[src/rtl/ps2_rx.sv]
// ps2_rx: PS/2 device-to-host receiver with pin synchronisation, clock
// deglitch filter, 11-bit frame decoder, stall timeout and a
// first-word-fall-through byte FIFO with a valid/ready read port.
// Optional build macro: PS2_RX_PARITY_CHECK_EN (when undefined, the parity
// bit is sampled but ignored and parity_err stays low).
module ps2_rx #(
    parameter int DEPTH          = 8,
    parameter int FILTER_LEN     = 4,
    parameter int TIMEOUT_CYCLES = 50000
) (
    input  logic                         clk,
    input  logic                         rst,
    input  logic                         ps2_clk,
    input  logic                         ps2_data,
    output logic [7:0]                   rd_data,
    output logic                         rd_valid,
    input  logic                         rd_ready,
    output logic [$clog2(DEPTH+1)-1:0]   count,
    output logic                         parity_err,
    output logic                         frame_err,
    output logic                         overflow
);

    localparam int AW   = $clog2(DEPTH);
    localparam int CW   = $clog2(DEPTH + 1);
    localparam int FW   = (FILTER_LEN > 1) ? $clog2(FILTER_LEN) : 1;
    localparam int TW   = (TIMEOUT_CYCLES > 1) ? $clog2(TIMEOUT_CYCLES) : 1;

`ifdef PS2_RX_PARITY_CHECK_EN
    localparam bit PAR_CHECK = 1'b1;
`else
    localparam bit PAR_CHECK = 1'b0;
`endif

    typedef enum logic [1:0] {S_IDLE, S_DATA, S_PARITY, S_STOP} state_t;

    logic          r_clk_s1, r_clk_s2, r_dat_s1, r_dat_s2;
    logic          r_filt_clk, r_filt_d;
    logic [FW-1:0] r_filt_cnt;
    state_t        r_state;
    logic [2:0]    r_bitcnt;
    logic [7:0]    r_shreg;
    logic          r_parity;
    logic [TW-1:0] r_to_cnt;
    logic          r_parity_err, r_frame_err, r_overflow;

    logic [7:0]    r_mem [DEPTH];
    logic [AW-1:0] r_wr_ptr, r_rd_ptr;
    logic [CW-1:0] r_count;
    logic [7:0]    r_rd_data;

    logic          w_fall, w_data, w_par_ok, w_push;
    logic          w_full, w_pop, w_wr_en;
    logic [AW-1:0] w_rd_ptr_next;
    logic [CW-1:0] w_count_next;

    // Two-flop synchronisers on both pins; idle-high bus state after reset.
    always_ff @(posedge clk) begin
        if (rst) begin
            r_clk_s1 <= 1'b1;
            r_clk_s2 <= 1'b1;
            r_dat_s1 <= 1'b1;
            r_dat_s2 <= 1'b1;
        end else begin
            r_clk_s1 <= ps2_clk;
            r_clk_s2 <= r_clk_s1;
            r_dat_s1 <= ps2_data;
            r_dat_s2 <= r_dat_s1;
        end
    end

    // Filtered clock follows the synchronised pin only after FILTER_LEN
    // consecutive samples disagree with it; any agreeing sample restarts.
    always_ff @(posedge clk) begin
        if (rst) begin
            r_filt_clk <= 1'b1;
            r_filt_d   <= 1'b1;
            r_filt_cnt <= '0;
        end else begin
            r_filt_d <= r_filt_clk;
            if (r_clk_s2 == r_filt_clk) begin
                r_filt_cnt <= '0;
            end else if (r_filt_cnt == FW'(FILTER_LEN - 1)) begin
                r_filt_clk <= r_clk_s2;
                r_filt_cnt <= '0;
            end else begin
                r_filt_cnt <= r_filt_cnt + FW'(1);
            end
        end
    end

    assign w_fall   = r_filt_d & ~r_filt_clk;
    assign w_data   = r_dat_s2;
    assign w_par_ok = PAR_CHECK ? (^r_shreg ^ r_parity) : 1'b1;
    assign w_push   = w_fall & (r_state == S_STOP) & w_data & w_par_ok;

    // Frame decoder plus stall timeout; error pulses are registered here.
    always_ff @(posedge clk) begin
        if (rst) begin
            r_state      <= S_IDLE;
            r_bitcnt     <= '0;
            r_shreg      <= '0;
            r_parity     <= 1'b0;
            r_to_cnt     <= '0;
            r_parity_err <= 1'b0;
            r_frame_err  <= 1'b0;
        end else begin
            r_parity_err <= 1'b0;
            r_frame_err  <= 1'b0;
            if (r_state == S_IDLE || w_fall) begin
                r_to_cnt <= '0;
            end else begin
                r_to_cnt <= r_to_cnt + TW'(1);
            end
            if (w_fall) begin
                case (r_state)
                    S_IDLE: begin
                        if (!w_data) begin
                            r_state  <= S_DATA;
                            r_bitcnt <= '0;
                        end
                    end
                    S_DATA: begin
                        r_shreg[r_bitcnt] <= w_data;
                        r_bitcnt          <= r_bitcnt + 3'd1;
                        if (r_bitcnt == 3'd7) begin
                            r_state <= S_PARITY;
                        end
                    end
                    S_PARITY: begin
                        r_parity <= w_data;
                        r_state  <= S_STOP;
                    end
                    S_STOP: begin
                        if (!w_data) begin
                            r_frame_err <= 1'b1;
                        end else if (!w_par_ok) begin
                            r_parity_err <= 1'b1;
                        end
                        r_state <= S_IDLE;
                    end
                    default: r_state <= S_IDLE;
                endcase
            end else if (r_state != S_IDLE && r_to_cnt == TW'(TIMEOUT_CYCLES - 1)) begin
                r_frame_err <= 1'b1;
                r_state     <= S_IDLE;
            end
        end
    end

    assign w_full        = (r_count == CW'(DEPTH));
    assign w_pop         = (r_count != '0) & rd_ready;
    assign w_wr_en       = w_push & (~w_full | w_pop);
    assign w_rd_ptr_next = w_pop ? (r_rd_ptr + AW'(1)) : r_rd_ptr;

    always_comb begin
        w_count_next = r_count;
        if (w_wr_en && !w_pop) begin
            w_count_next = r_count + CW'(1);
        end else if (!w_wr_en && w_pop) begin
            w_count_next = r_count - CW'(1);
        end
    end

    // FIFO storage array, written without reset so it maps to block RAM.
    always_ff @(posedge clk) begin
        if (w_wr_en) begin
            r_mem[r_wr_ptr] <= r_shreg;
        end
    end

    // Pointers, occupancy, overflow pulse and the registered head-of-FIFO
    // read; a byte written into the slot about to become head is forwarded.
    always_ff @(posedge clk) begin
        if (rst) begin
            r_wr_ptr   <= '0;
            r_rd_ptr   <= '0;
            r_count    <= '0;
            r_rd_data  <= 8'h00;
            r_overflow <= 1'b0;
        end else begin
            r_overflow <= w_push & w_full & ~w_pop;
            if (w_wr_en) begin
                r_wr_ptr <= r_wr_ptr + AW'(1);
            end
            r_rd_ptr <= w_rd_ptr_next;
            r_count  <= w_count_next;
            if (w_count_next == '0) begin
                r_rd_data <= 8'h00;
            end else if (w_wr_en && r_wr_ptr == w_rd_ptr_next) begin
                r_rd_data <= r_shreg;
            end else begin
                r_rd_data <= r_mem[w_rd_ptr_next];
            end
        end
    end

    assign rd_data    = r_rd_data;
    assign rd_valid   = (r_count != '0);
    assign count      = r_count;
    assign parity_err = r_parity_err;
    assign frame_err  = r_frame_err;
    assign overflow   = r_overflow;

endmodule

[config.mk]
export PLATFORM = asap7
export DESIGN_NAME = ps2_rx
export DESIGN_NICKNAME = d
export VERILOG_FILES = /design/src/rtl/ps2_rx.sv
export SDC_FILE = /design/constraint.sdc
export NUM_CORES = 1
export LEC_CHECK = 0
export CAP_MARGIN = 20
export CORE_ASPECT_RATIO = 0.7
export CORE_MARGIN = 1
export CORE_UTILIZATION = 31
export CORNER = BC
export CTS_CLUSTER_DIAMETER = 10
export DETAILED_ROUTE_END_ITERATION = 8
export DONT_BUFFER_PORTS = 1
export PLACE_DENSITY = 0.45
export SYNTH_ARGS = -nofsm -noshare
export SYNTH_HDL_FRONTEND = slang
export SYNTH_SLANG_ARGS = --single-unit
[constraint.sdc]
# times in ps, capacitances in fF
create_clock -name clk -period 658 [get_ports clk]
set_input_delay 131.6 -clock clk [delete_from_list [all_inputs] [get_ports clk]]
set_output_delay 131.6 -clock clk [all_outputs]
set_load 5 [all_outputs]
== After elaboration in Yosys (flattened, before gate mapping) ==
Memories as Yosys holds them, arrays and structs flattened. A register that Yosys moved wholly into a read port is not among the register bits.
Cells that the tools add are included.
Cells by class
  $lt $le $gt $ge: 2
  multiplexer cells: 19
  equal/unequal tests: 11
  reduce and logical (&&, ||, !) cells: 20
  bitwise operators: 12
  add/subtract/negate cells: 7
Operators by type and width (count)
  16-bit by 1-bit adder with 16-bit output (second input constant): 1
  16-bit == test (second input constant): 1
  3-bit by 1-bit adder with 3-bit output (second input constant): 3
  8-bit bitwise mux: 1
  2-bit two-way mux: 4
  4-bit two-way mux: 2
  2-bit case mux with 4 select lines: 1
  1-bit bitwise AND: 7
  1-bit two-way mux: 7
  2-bit == test (second input constant): 3
  3-bit two-way mux: 2
  3-bit inequality test (second input constant): 2
  3-bit case mux with 2 select lines: 1
  3-bit AND reduction: 2
  2-bit nonzero test: 3
  4-bit by 1-bit adder with 4-bit output (second input constant): 1
  4-bit == test (second input constant): 1
  1-bit logical AND: 4
  4-bit zero test: 1
  3-bit by 4-bit < comparator with 1-bit output (second input constant): 1
  1-bit NOT: 4
  2-bit AND reduction: 2
  4-bit nonzero test: 1
  2-bit OR reduction: 2
  13 further kinds: 14
Word-level totals
  bits in registers: 49
  input port bits: 5
  bits in writable memories: 64
  word-level logic and storage cells: 88
  memories: 1
Memory list
  r_mem: words 8, width 8, rd ports 1, clocked after memory_dff 1, wr ports 1, RTL line 47  | logic [7:0] r_mem [DEPTH];

== Depth between registers and ports, before layout ==
Gate-level depths: netlist of run 1.
  depth after elaboration: 11
  depth in mapped cells: 11

== Least setup slack after synthesis of run 1 ==
OpenSTA, ideal clock, no wires.
  path type: input to register
  from: input port rd_ready
  to: register r_rd_data[3], in the netlist rd_data[3] (read register of r_mem)
  arrival time: 306.6 ps
  cell stages on the path: 8
  setup time: 10.1 ps
  setup slack: 341.3 ps
  cell sequence: INVx1 BUFx2 NOR3x2 OR3x1 AO221x2 BUFx6f OR3x1 OA211x2
On the way
  word-level cells in the longest chain between the ends: 9
RTL lines
  start: declaration: RTL line 17  | input logic rd_ready,
  1-bit bitwise AND *: RTL line 152  | assign w_pop = (r_count != '0) & rd_ready;
  1-bit OR: RTL line 153  | assign w_wr_en = w_push & (~w_full | w_pop);
  1-bit bitwise AND: RTL line 153
  1-bit zero test: RTL line 160  | end else if (!w_wr_en && w_pop) begin
  1-bit logical AND: RTL line 160
  4-bit two-way mux: RTL line 160
  4-bit two-way mux: RTL line 158  | if (w_wr_en && !w_pop) begin
  4-bit zero test: RTL line 188  | if (w_count_next == '0) begin
  2-bit OR reduction (no line)
  end: declaration: RTL line 50  | logic [7:0] r_rd_data;
Every way passes the cells marked *; elsewhere a longest branch is shown, timed or not.
A chain may end at the register's enable or synchronous reset.

== Worst setup path after layout of run 1 ==
  from: register r_count[0], in the netlist count[0]
  to: output port rd_valid
On the way
  word-level cells in the longest chain between the ends: 1
RTL lines
  start: declaration: RTL line 49  | logic [CW-1:0] r_count;
  start signal: assignment: RTL line 187  | r_count <= w_count_next;
  4-bit nonzero test: RTL line 199  | assign rd_valid = (r_count != '0);
  end: declaration: RTL line 16  | output logic rd_valid,
No other way between the ends.

==> results.sh, run 1 <==
export IMPL_status="completed"
export IMPL_grt_pass1_wl_um=2790
export IMPL_timing_final_crit_period_ps=327
export IMPL_start_kind="register"
export IMPL_critPathRequiredTime_ps=526
export IMPL_drc=0
export IMPL_crit_path_end_kind="output port"
export IMPL_rsz0062_at_grt="false"
export IMPL_cts_tree="done"
export IMPL_slew_headroom_pct=55.7
export IMPL_overflow=0
export IMPL_finish_instance_area_um2=93.2
export IMPL_die_height_um=16.1
export IMPL_grt_max_degree=32
export IMPL_htreeDepth=4
export IMPL_synth_largest_area_cell="DFFHQNx1"
export IMPL_fin_crit_sh_pct=49.7
export IMPL_drv_cap=0
export IMPL_synthCells=676
export IMPL_synth_cell_type_count=34
export IMPL_path_cells="AND4x2 > INVx1"
export IMPL_syn_area_per_cell_um2=0.130
export IMPL_finalPower_mw=0.806
export IMPL_hold_slack_ps=31.2
export IMPL_synth_top_area_share_pct=40.1
export IMPL_ir_drop_v=0.00277
export IMPL_cts_buffers=17
export IMPL_drt_initial_drc_count=97
export IMPL_clockBufferDepth=2
export IMPL_synth_main_ff_cell="DFFHQNx1"
export IMPL_ant_nets=0
export IMPL_grt_pass1_vias=4821
export IMPL_p_leak_nw=62.3
export IMPL_critPathMaxFanout=12
export IMPL_ys_ff_latch=121
export IMPL_hold_buffers=0
export IMPL_clkSlewWorstSetupHoldPaths_ps=11
export IMPL_skew_ps=5.38
export IMPL_max_slew_worst_pin_slew_ps=142
export IMPL_drive_gt1_share_pct=30.0
export IMPL_cp_top_family="flip-flops"
export IMPL_syn_area_um2=88.0
export IMPL_fmax_ghz=3.06
export IMPL_rows=51
export IMPL_cp_slowest_cell="DFFHQNx1"
export IMPL_grt_use_m2_pct=18.1
export IMPL_async_reset_ff_share_pct=0
export IMPL_synthTopCellsByArea="DFFHQNx1 40%, OA21x2 9.4%, NAND2x1 8.8%"
export IMPL_setup_viol=0
export IMPL_drt_wl_total_um=1880
export IMPL_postCtsSetupBuffers=0
export IMPL_yosys_top_cells_count="121 x DFFHQNx1, 89 x NAND2x1, 81 x OA21x2"
export IMPL_tns_ps=0
export IMPL_diodes=0
export IMPL_synth_most_common_cell="DFFHQNx1"
export IMPL_use_m4_pct=2.16
export IMPL_fill_cells=1263
export IMPL_port_buffers=0
export IMPL_detail_route_wl_per_cell_um=2.47
export IMPL_cts_root_buf="BUFx4"
export IMPL_maxSlewViolCount=0
export IMPL_worstPathArrival_ps=195
export IMPL_syn_to_final_growth_pct=5.85
export IMPL_dp_hpwl_um=1290
export IMPL_hold_viol=0
export IMPL_design_die_area_um2=356
export IMPL_start_util_pct=31.8
export IMPL_multi_input_area_um2=46.2
export IMPL_ff_latch_area_um2=35.3
export IMPL_cts_repair_resized=0
export IMPL_cpPeakStageDelay_ps=53
export IMPL_hold_path_class="reg -> reg"
export IMPL_cts_sinks=121
export IMPL_die_x_um=22.1
export IMPL_gr_max_usage_layer="M2"
export IMPL_nets=650
export IMPL_path_buf_inv=1
export IMPL_grt_use_total_pct=6.47
export IMPL_dpl_cell_area_um2=86.8
export IMPL_core_um2=277
export IMPL_firstDrtPassIters=4
export IMPL_ys_seq_area_share_pct=40.1
export IMPL_ios=21
export IMPL_synth_nets=681
export IMPL_path_class="reg -> out"
export IMPL_m3_usage_pct=10.1
export IMPL_clk_latency_ps=64
export IMPL_via_per_inst=7.55
export IMPL_gp_congestion=0.572
export IMPL_yosysWarningCount=1
export IMPL_powerDensity_nw_per_um2=8650
export IMPL_num_vias=5730
[metal layers]
layer  up-vias  wire (um)
M4          34        116
M7           -          0
M2        3201        963
M1        2253          -
M5           0         33
M3         242        763
M6           0          0
[cells in the final DEF, fill, tap and decap left out, drive strengths merged, types with 2 or more instances in the layout]
| cell type | n |
|---|---|
| AND2 | 18 |
| AND3 | 26 |
| AND4 | 9 |
| AO21 | 17 |
| AOI21 | 20 |
| AOI211 | 9 |
| AOI22 | 2 |
| BUF | 26 |
| DFFHQN | 121 |
| INV | 56 |
| NAND2 | 89 |
| NOR2 | 10 |
| NOR3 | 5 |
| OA21 | 81 |
| OA211 | 18 |
| OA22 | 6 |
| OAI21 | 15 |
| OAI22 | 9 |
| OR2 | 30 |
| OR3 | 50 |
| OR4 | 21 |
| OR5 | 5 |
| XNOR2 | 6 |
| XOR2 | 4 |
[registers in the layout, summed over array words and instances, names as in the netlist]
signal	cells
r_state	2
overflow	1
frame_err	1
r_rd_ptr	3
r_dat_s1	1
r_filt_d	1
r_mem	64
r_filt_clk	1
r_clk_s2	1
r_to_cnt	16
r_bitcnt	3
r_wr_ptr	3
rd_data	8
r_filt_cnt	2
r_clk_s1	1
r_shreg	8
r_dat_s2	1
count	4
[worst paths after layout]
path                       startpoint                    end  cells past startpoint  slack, ps
setup / recovery  count[0]$_SDFF_PP0_               rd_valid                      2        331
hold reg to reg   r_clk_s1$_SDFF_PP1_    r_clk_s2$_SDFF_PP1_                      1         31
hold / removal    r_clk_s1$_SDFF_PP1_    r_clk_s2$_SDFF_PP1_                      1         31
setup reg to reg  count[0]$_SDFF_PP0_  rd_data[6]$_SDFF_PP0_                      6        365
[cell families (layout without fill, tap and decap cells)]
family	Yosys count	after routing	synth area share, %
xor gates and xnor gates	10	10	1.84
DFF	121	121	40.1
and+or+nand+nor	264	264	27.6
buffers and inverters	101	82	7.32
AOI/OAI and AO/OA	179	179	23.1
other	1	1	0.0497
[layout make-up]
| type | instances | share of cell area [%] |
|---|---|---|
| Inverter | 51 | 2.39 |
| Tie cell | 1 | 0.0469 |
| Multi-Input combinational cell | 453 | 49.6 |
| Clock buffer | 26 | 6.40 |
| Tap cell | 102 | 3.19 |
| Clock inverter | 5 | 0.454 |
| Sequential cell | 121 | 37.9 |
[where the power goes]
part / switching, mW / internal (mW) / leakage (nW)
combinational: 0.0785 / 0.0444 / 36.7
sequential: 0.00895 / 0.285 / 19.5
clock: 0.126 / 0.263 / 6.12
[per-stage QoR]
step,setup slack [ps],utilization (%),instances
2_1_floorplan,341,-,676
3_3_place_gp,289,31.4,728
3_5_place_dp,286,31.4,728
4_1_cts,328,33.7,759
5_1_grt,323,33.7,759
6_report,331,33.7,759
Power figures use the tool's default switching activity.
==> run 2: changes to the inputs <==
PLACE_DENSITY = 0.47   (was 0.45)
clock period = 300 ps   (was 658 ps; I/O delays follow)
==> results.sh, run 2 (synthesis results as in run 1) <==
export IMPL_cp_slowest_cell="AND4x2"
export IMPL_detail_route_wl_per_cell_um=2.40
export IMPL_rows=51
export IMPL_path_class="reg -> reg"
export IMPL_path_common_cell="XNOR2x2"
export IMPL_via_per_inst=7.48
export IMPL_gp_congestion=0.576
export IMPL_core_um2=277
export IMPL_syn_to_final_growth_pct=8.45
export IMPL_clk_latency_ps=62
export IMPL_ios=21
export IMPL_ant_nets=0
export IMPL_diodes=0
export IMPL_finalPower_mw=1.82
export IMPL_timing_final_crit_period_ps=268
export IMPL_max_slew_worst_pin_slew_ps=92.1
export IMPL_dp_hpwl_um=1270
export IMPL_die_height_um=16.1
export IMPL_finish_instance_area_um2=95.5
export IMPL_design_die_area_um2=356
export IMPL_path_cells="AND4x2 > NOR3x1 > XNOR2x2 > XNOR2x2 > OR3x1 > OA211x2"
export IMPL_drive_gt1_share_pct=32.5
export IMPL_fmax_ghz=3.74
export IMPL_status="completed"
export IMPL_tns_ps=0
export IMPL_skew_ps=4.29
export IMPL_nets=674
export IMPL_final_cells=783
export IMPL_largest_reg_flops=64
export IMPL_path_buf_inv=0
export IMPL_drt_initial_drc_count=126
export IMPL_num_vias=5855
export IMPL_drc=0
export IMPL_layout_commonest_cell="DFFHQNx1"
export IMPL_cts_root_buf="BUFx4"
export IMPL_grt_use_total_pct=6.52
export IMPL_fin_util_pct=34.5
export IMPL_reg_largest_list="r_mem: 64 flops, r_to_cnt: 16 flops"
export IMPL_fin_crit_sh_pct=89.2
export IMPL_place_inst=747
export IMPL_mostFrequentLayoutCells="121 x DFFHQNx1, 89 x NAND2x1, 81 x OA21x2"
export IMPL_rsz0062_at_grt="false"
export IMPL_critPathRequiredTime_ps=357
export IMPL_grt_max_degree=31
export IMPL_cpPeakStageDelay_ps=49
export IMPL_drv_cap=0
export IMPL_cp_top_family="simple AND/OR/NAND/NOR gates"
export IMPL_cts_sinks=121
export IMPL_postCtsSetupBuffers=0
export IMPL_firstDrtPassIters=4
export IMPL_crit_path_end_kind="register"
export IMPL_fin_ws_ps=32.4
export IMPL_maxSlewViolCount=0
export IMPL_ir_drop_v=0.00529
export IMPL_port_buffers=0
export IMPL_largest_register="r_mem"
export IMPL_clkSlewWorstSetupHoldPaths_ps=12
export IMPL_setup_viol=0
export IMPL_dp_worst_setup_slack_ps=30.6
export IMPL_overflow=0
export IMPL_htreeDepth=4
export IMPL_die_x_um=22.1
export IMPL_slew_headroom_pct=71.2
export IMPL_clockBufferDepth=2
export IMPL_start_kind="register"
export IMPL_drt_wl_total_um=1880
export IMPL_grt_pass1_vias=5077
export IMPL_cts_tree="done"
export IMPL_start_util_pct=31.8
export IMPL_worstPathArrival_ps=325
export IMPL_powerDensity_nw_per_um2=19100
export IMPL_cts_buffers=17
export IMPL_p_leak_nw=65.3
export IMPL_hold_viol=0
export IMPL_hold_slack_ps=11.1
export IMPL_hold_path_class="in -> reg"
export IMPL_critPathMaxFanout=15
export IMPL_grt_pass1_wl_um=2860
export IMPL_dpl_cell_area_um2=88.4
[run 2: cell types whose count changed in the layout (fill, tap and decap cells not counted)]
cell / change
BUFx2: +3
INVx5: -2
BUFx12: +2
BUFx3: +19
INVx3: +2
[run 2: area by class of cell]
cell class | count | area (um2)
clock buffers | 26 | 6.28
clock inverters | 5 | 0.365
well taps | 102 | 2.97
fillers | 1252 | 181
tie cells | 1 | 0.0437
multi-input cells | 453 | 46.2
flip-flops and latches | 121 | 35.3
inverters | 51 | 2.23
repair buffers | 24 | 2.03
[run 2: routing by layer]
layer,global-route usage (%),up-vias,wire length [um]
M3,10.1,287,759
M4,2.56,26,151
M1,-,2301,-
M5,1.41,0,32
M7,0,-,0
M2,18.2,3241,939
M6,0,0,0
[run 2: final timing paths]
| check | startpoint | endpoint | slack, ps | cells after the start |
|---|---|---|---|---|
| setup / recovery | count[3]$_SDFF_PP0_ | rd_data[5]$_SDFF_PP0_ | 32 | 6 |
| hold / removal | ps2_clk | r_clk_s1$_SDFF_PP1_ | 11 | 2 |
| setup reg to reg | count[3]$_SDFF_PP0_ | rd_data[5]$_SDFF_PP0_ | 32 | 6 |
| hold reg to reg | r_clk_s1$_SDFF_PP1_ | r_clk_s2$_SDFF_PP1_ | 31 | 1 |
[run 2: power breakdown]
group	internal [mW]	total, mW	switching (mW)
Sequential	0.625	0.634	0.00836
Clock	0.611	0.884	0.273
Combinational	0.111	0.303	0.192
[run 2: repair_timing]
action / in CTS / in global routing
resized for setup: 0 / 0
endpoints found under the setup margin: 0 / 0
hold buffers: 5 / 0
hold endpoints to repair: 9 / 0
==> run 3: changes to the inputs <==
CORE_UTILIZATION = 30   (was 31)
PLACE_DENSITY = 0.46   (was 0.47)
==> results.sh, run 3 (synthesis results as in run 1) <==
export IMPL_status="completed"
export IMPL_drc=0
export IMPL_sequentialPowerShare_pct=37.6
export IMPL_grt_pass1_wl_um=2890
export IMPL_rsz0062_at_grt="false"
export IMPL_mostFrequentLayoutCells="121 x DFFHQNx1, 89 x NAND2x1, 81 x OA21x2"
export IMPL_pwr_share_clk_pct=44.1
export IMPL_grt_use_total_pct=6.47
export IMPL_port_buffers=0
export IMPL_cpPeakStageDelay_ps=49
export IMPL_cp_slowest_cell="AND4x2"
export IMPL_p_int_mw=1.22
export IMPL_num_vias=5830
export IMPL_fin_crit_sh_pct=90.6
export IMPL_tns_ps=0
export IMPL_setup_viol=0
export IMPL_use_m4_pct=1.94
export IMPL_fin_util_pct=32.9
export IMPL_startpoint="count[3]$_SDFF_PP0_"
export IMPL_dp_hpwl_um=1270
export IMPL_via_per_inst=7.44
export IMPL_grt_use_m2_pct=17.5
export IMPL_grt_pass1_vias=5144
export IMPL_critPathMaxFanout=15
export IMPL_swShare_pct=27.5
export IMPL_diodes=0
export IMPL_cts_sinks=121
export IMPL_path_common_cell="XNOR2x2"
export IMPL_worstPathArrival_ps=330
export IMPL_fill_cells=1317
export IMPL_hold_viol=0
export IMPL_clockBufferDepth=2
export IMPL_gr_max_usage_layer="M2"
export IMPL_r2r_end="rd_data[5]$_SDFF_PP0_"
export IMPL_rr_startpoint="count[3]$_SDFF_PP0_"
export IMPL_ant_nets=0
export IMPL_critPathRequiredTime_ps=358
export IMPL_start_util_pct=30.7
export IMPL_largest_reg_flops=64
export IMPL_largest_register="r_mem"
export IMPL_drive_gt1_share_pct=32.4
export IMPL_die_height_um=16.3
export IMPL_cts_root_buf="BUFx4"
export IMPL_ff_latch_area_um2=35.3
export IMPL_max_slew_worst_pin_slew_ps=96.2
export IMPL_core_um2=287
export IMPL_ff2ff_setup_slack_ps=28
export IMPL_detail_route_wl_per_cell_um=2.42
export IMPL_maxSlewViolCount=0
export IMPL_drt_wl_total_um=1900
export IMPL_timing_final_crit_period_ps=272
export IMPL_p_comb_share_pct=18.3
export IMPL_skew_ps=3.73
export IMPL_start_kind="register"
export IMPL_worstHoldStart="ps2_data"
export IMPL_gp_congestion=0.544
export IMPL_cts_repair_resized=0
export IMPL_p_sw_mw=0.463
export IMPL_ir_drop_v=0.00582
export IMPL_hold_path_class="in -> reg"
export IMPL_ios=21
export IMPL_clk_latency_ps=62
export IMPL_drt_initial_drc_count=142
export IMPL_p_leak_nw=63.8
export IMPL_cts_buffers=17
export IMPL_m3_usage_pct=10.3
export IMPL_die_x_um=22.5
export IMPL_path_cells="AND4x2 > NOR3x1 > XNOR2x2 > XNOR2x2 > OR3x1 > OA211x2"
export IMPL_rows=52
export IMPL_r2r_cells=6
export IMPL_reg_largest_list="r_mem: 64 flops, r_to_cnt: 16 flops"
export IMPL_clkSlewWorstSetupHoldPaths_ps=11
export IMPL_nets=672
export IMPL_drv_cap=0
export IMPL_min_delay_worst_endpoint="r_dat_s1$_SDFF_PP1_"
export IMPL_cts_tree="done"
export IMPL_design_die_area_um2=367
export IMPL_syn_to_final_growth_pct=7.04
export IMPL_layout_commonest_cell="DFFHQNx1"
export IMPL_path_class="reg -> reg"
export IMPL_crit_path_end_kind="register"
export IMPL_grt_max_degree=31
export IMPL_slew_headroom_pct=69.9
export IMPL_powerDensity_nw_per_um2=17900
export IMPL_fmax_ghz=3.68
export IMPL_holdPathStages=2
export IMPL_multi_input_area_um2=46.2
export IMPL_firstDrtPassIters=4
export IMPL_overflow=0
export IMPL_htreeDepth=4
[run 3: cell types whose count changed in the layout (fill, tap and decap cells not counted)]
cell and change:
INVx3 -1, BUFx2 +6, BUFx3 -1, BUFx12 -3, BUFx24 -2
[run 3: critical path: cells and delay by family (launching register included)]
family	cells	cell delay, ps
AND/OR/NAND/NOR	3	112
flip-flops	1	49
AO/OA/AOI/OAI	1	27
XOR/XNOR	2	73
[run 3: cell type report]
| class | count | area share (%) |
|---|---|---|
| sequential | 121 | 37.4 |
| tap | 104 | 3.22 |
| clock inverter | 4 | 0.310 |
| tie | 1 | 0.0464 |
| multi-input combinational | 453 | 49.1 |
| timing repair buffer | 22 | 1.98 |
| clock buffer | 28 | 5.54 |
| inverter | 51 | 2.37 |
[run 3: what timing repair did]
item | CTS | global route
hold buffers | 4 | 0
setup buffers | 0 | 0
hold endpoints to repair | 10 | 0
endpoints found under the setup margin | 0 | 0
[run 3: stage by stage]
step                      power, mW  area (um2)  cells  worst slack [ps]  hold slack [ps]
after global routing           1.73        94.2    784              23.8             6.33
final                          1.68        94.2    784              28.3             11.7
after CTS                      1.69        94.2    784              33.3             7.78
after detailed placement      0.958        88.4    748              26.4             31.2
after floorplan               0.939        88.0    676              54.9             30.4
after global placement        0.956        88.4    748              31.4             30.5
[run 3: power groups by stage]
| stage | clock [mW] | combinational, mW | sequential [mW] |
|---|---|---|---|
| 2_1_floorplan | 0 | 0.288 | 0.651 |
| 3_3_place_gp | 0 | 0.304 | 0.652 |
| 3_5_place_dp | 0 | 0.306 | 0.652 |
| 4_1_cts | 0.750 | 0.310 | 0.634 |
| 5_1_grt | 0.773 | 0.320 | 0.633 |
| 6_report | 0.742 | 0.308 | 0.634 |
[run 3: worst max path at each step]
stage / to / cells past startpoint
2_1_floorplan: rd_data[3]$_SDFF_PP0_ / 8
3_3_place_gp: rd_data[5]$_SDFF_PP0_ / 6
3_5_place_dp: rd_data[5]$_SDFF_PP0_ / 6
4_1_cts: rd_data[5]$_SDFF_PP0_ / 6
5_1_grt: rd_data[5]$_SDFF_PP0_ / 6
6_report: rd_data[5]$_SDFF_PP0_ / 6
[run 3: layer usage]
metal	up-vias	wire, um	share of wire, %
M1	2300	-	-
M2	3247	954	50
M3	252	764	40
M4	31	137	7.2
M5	0	42	2.2
M6	0	0	0
M7	-	0	0
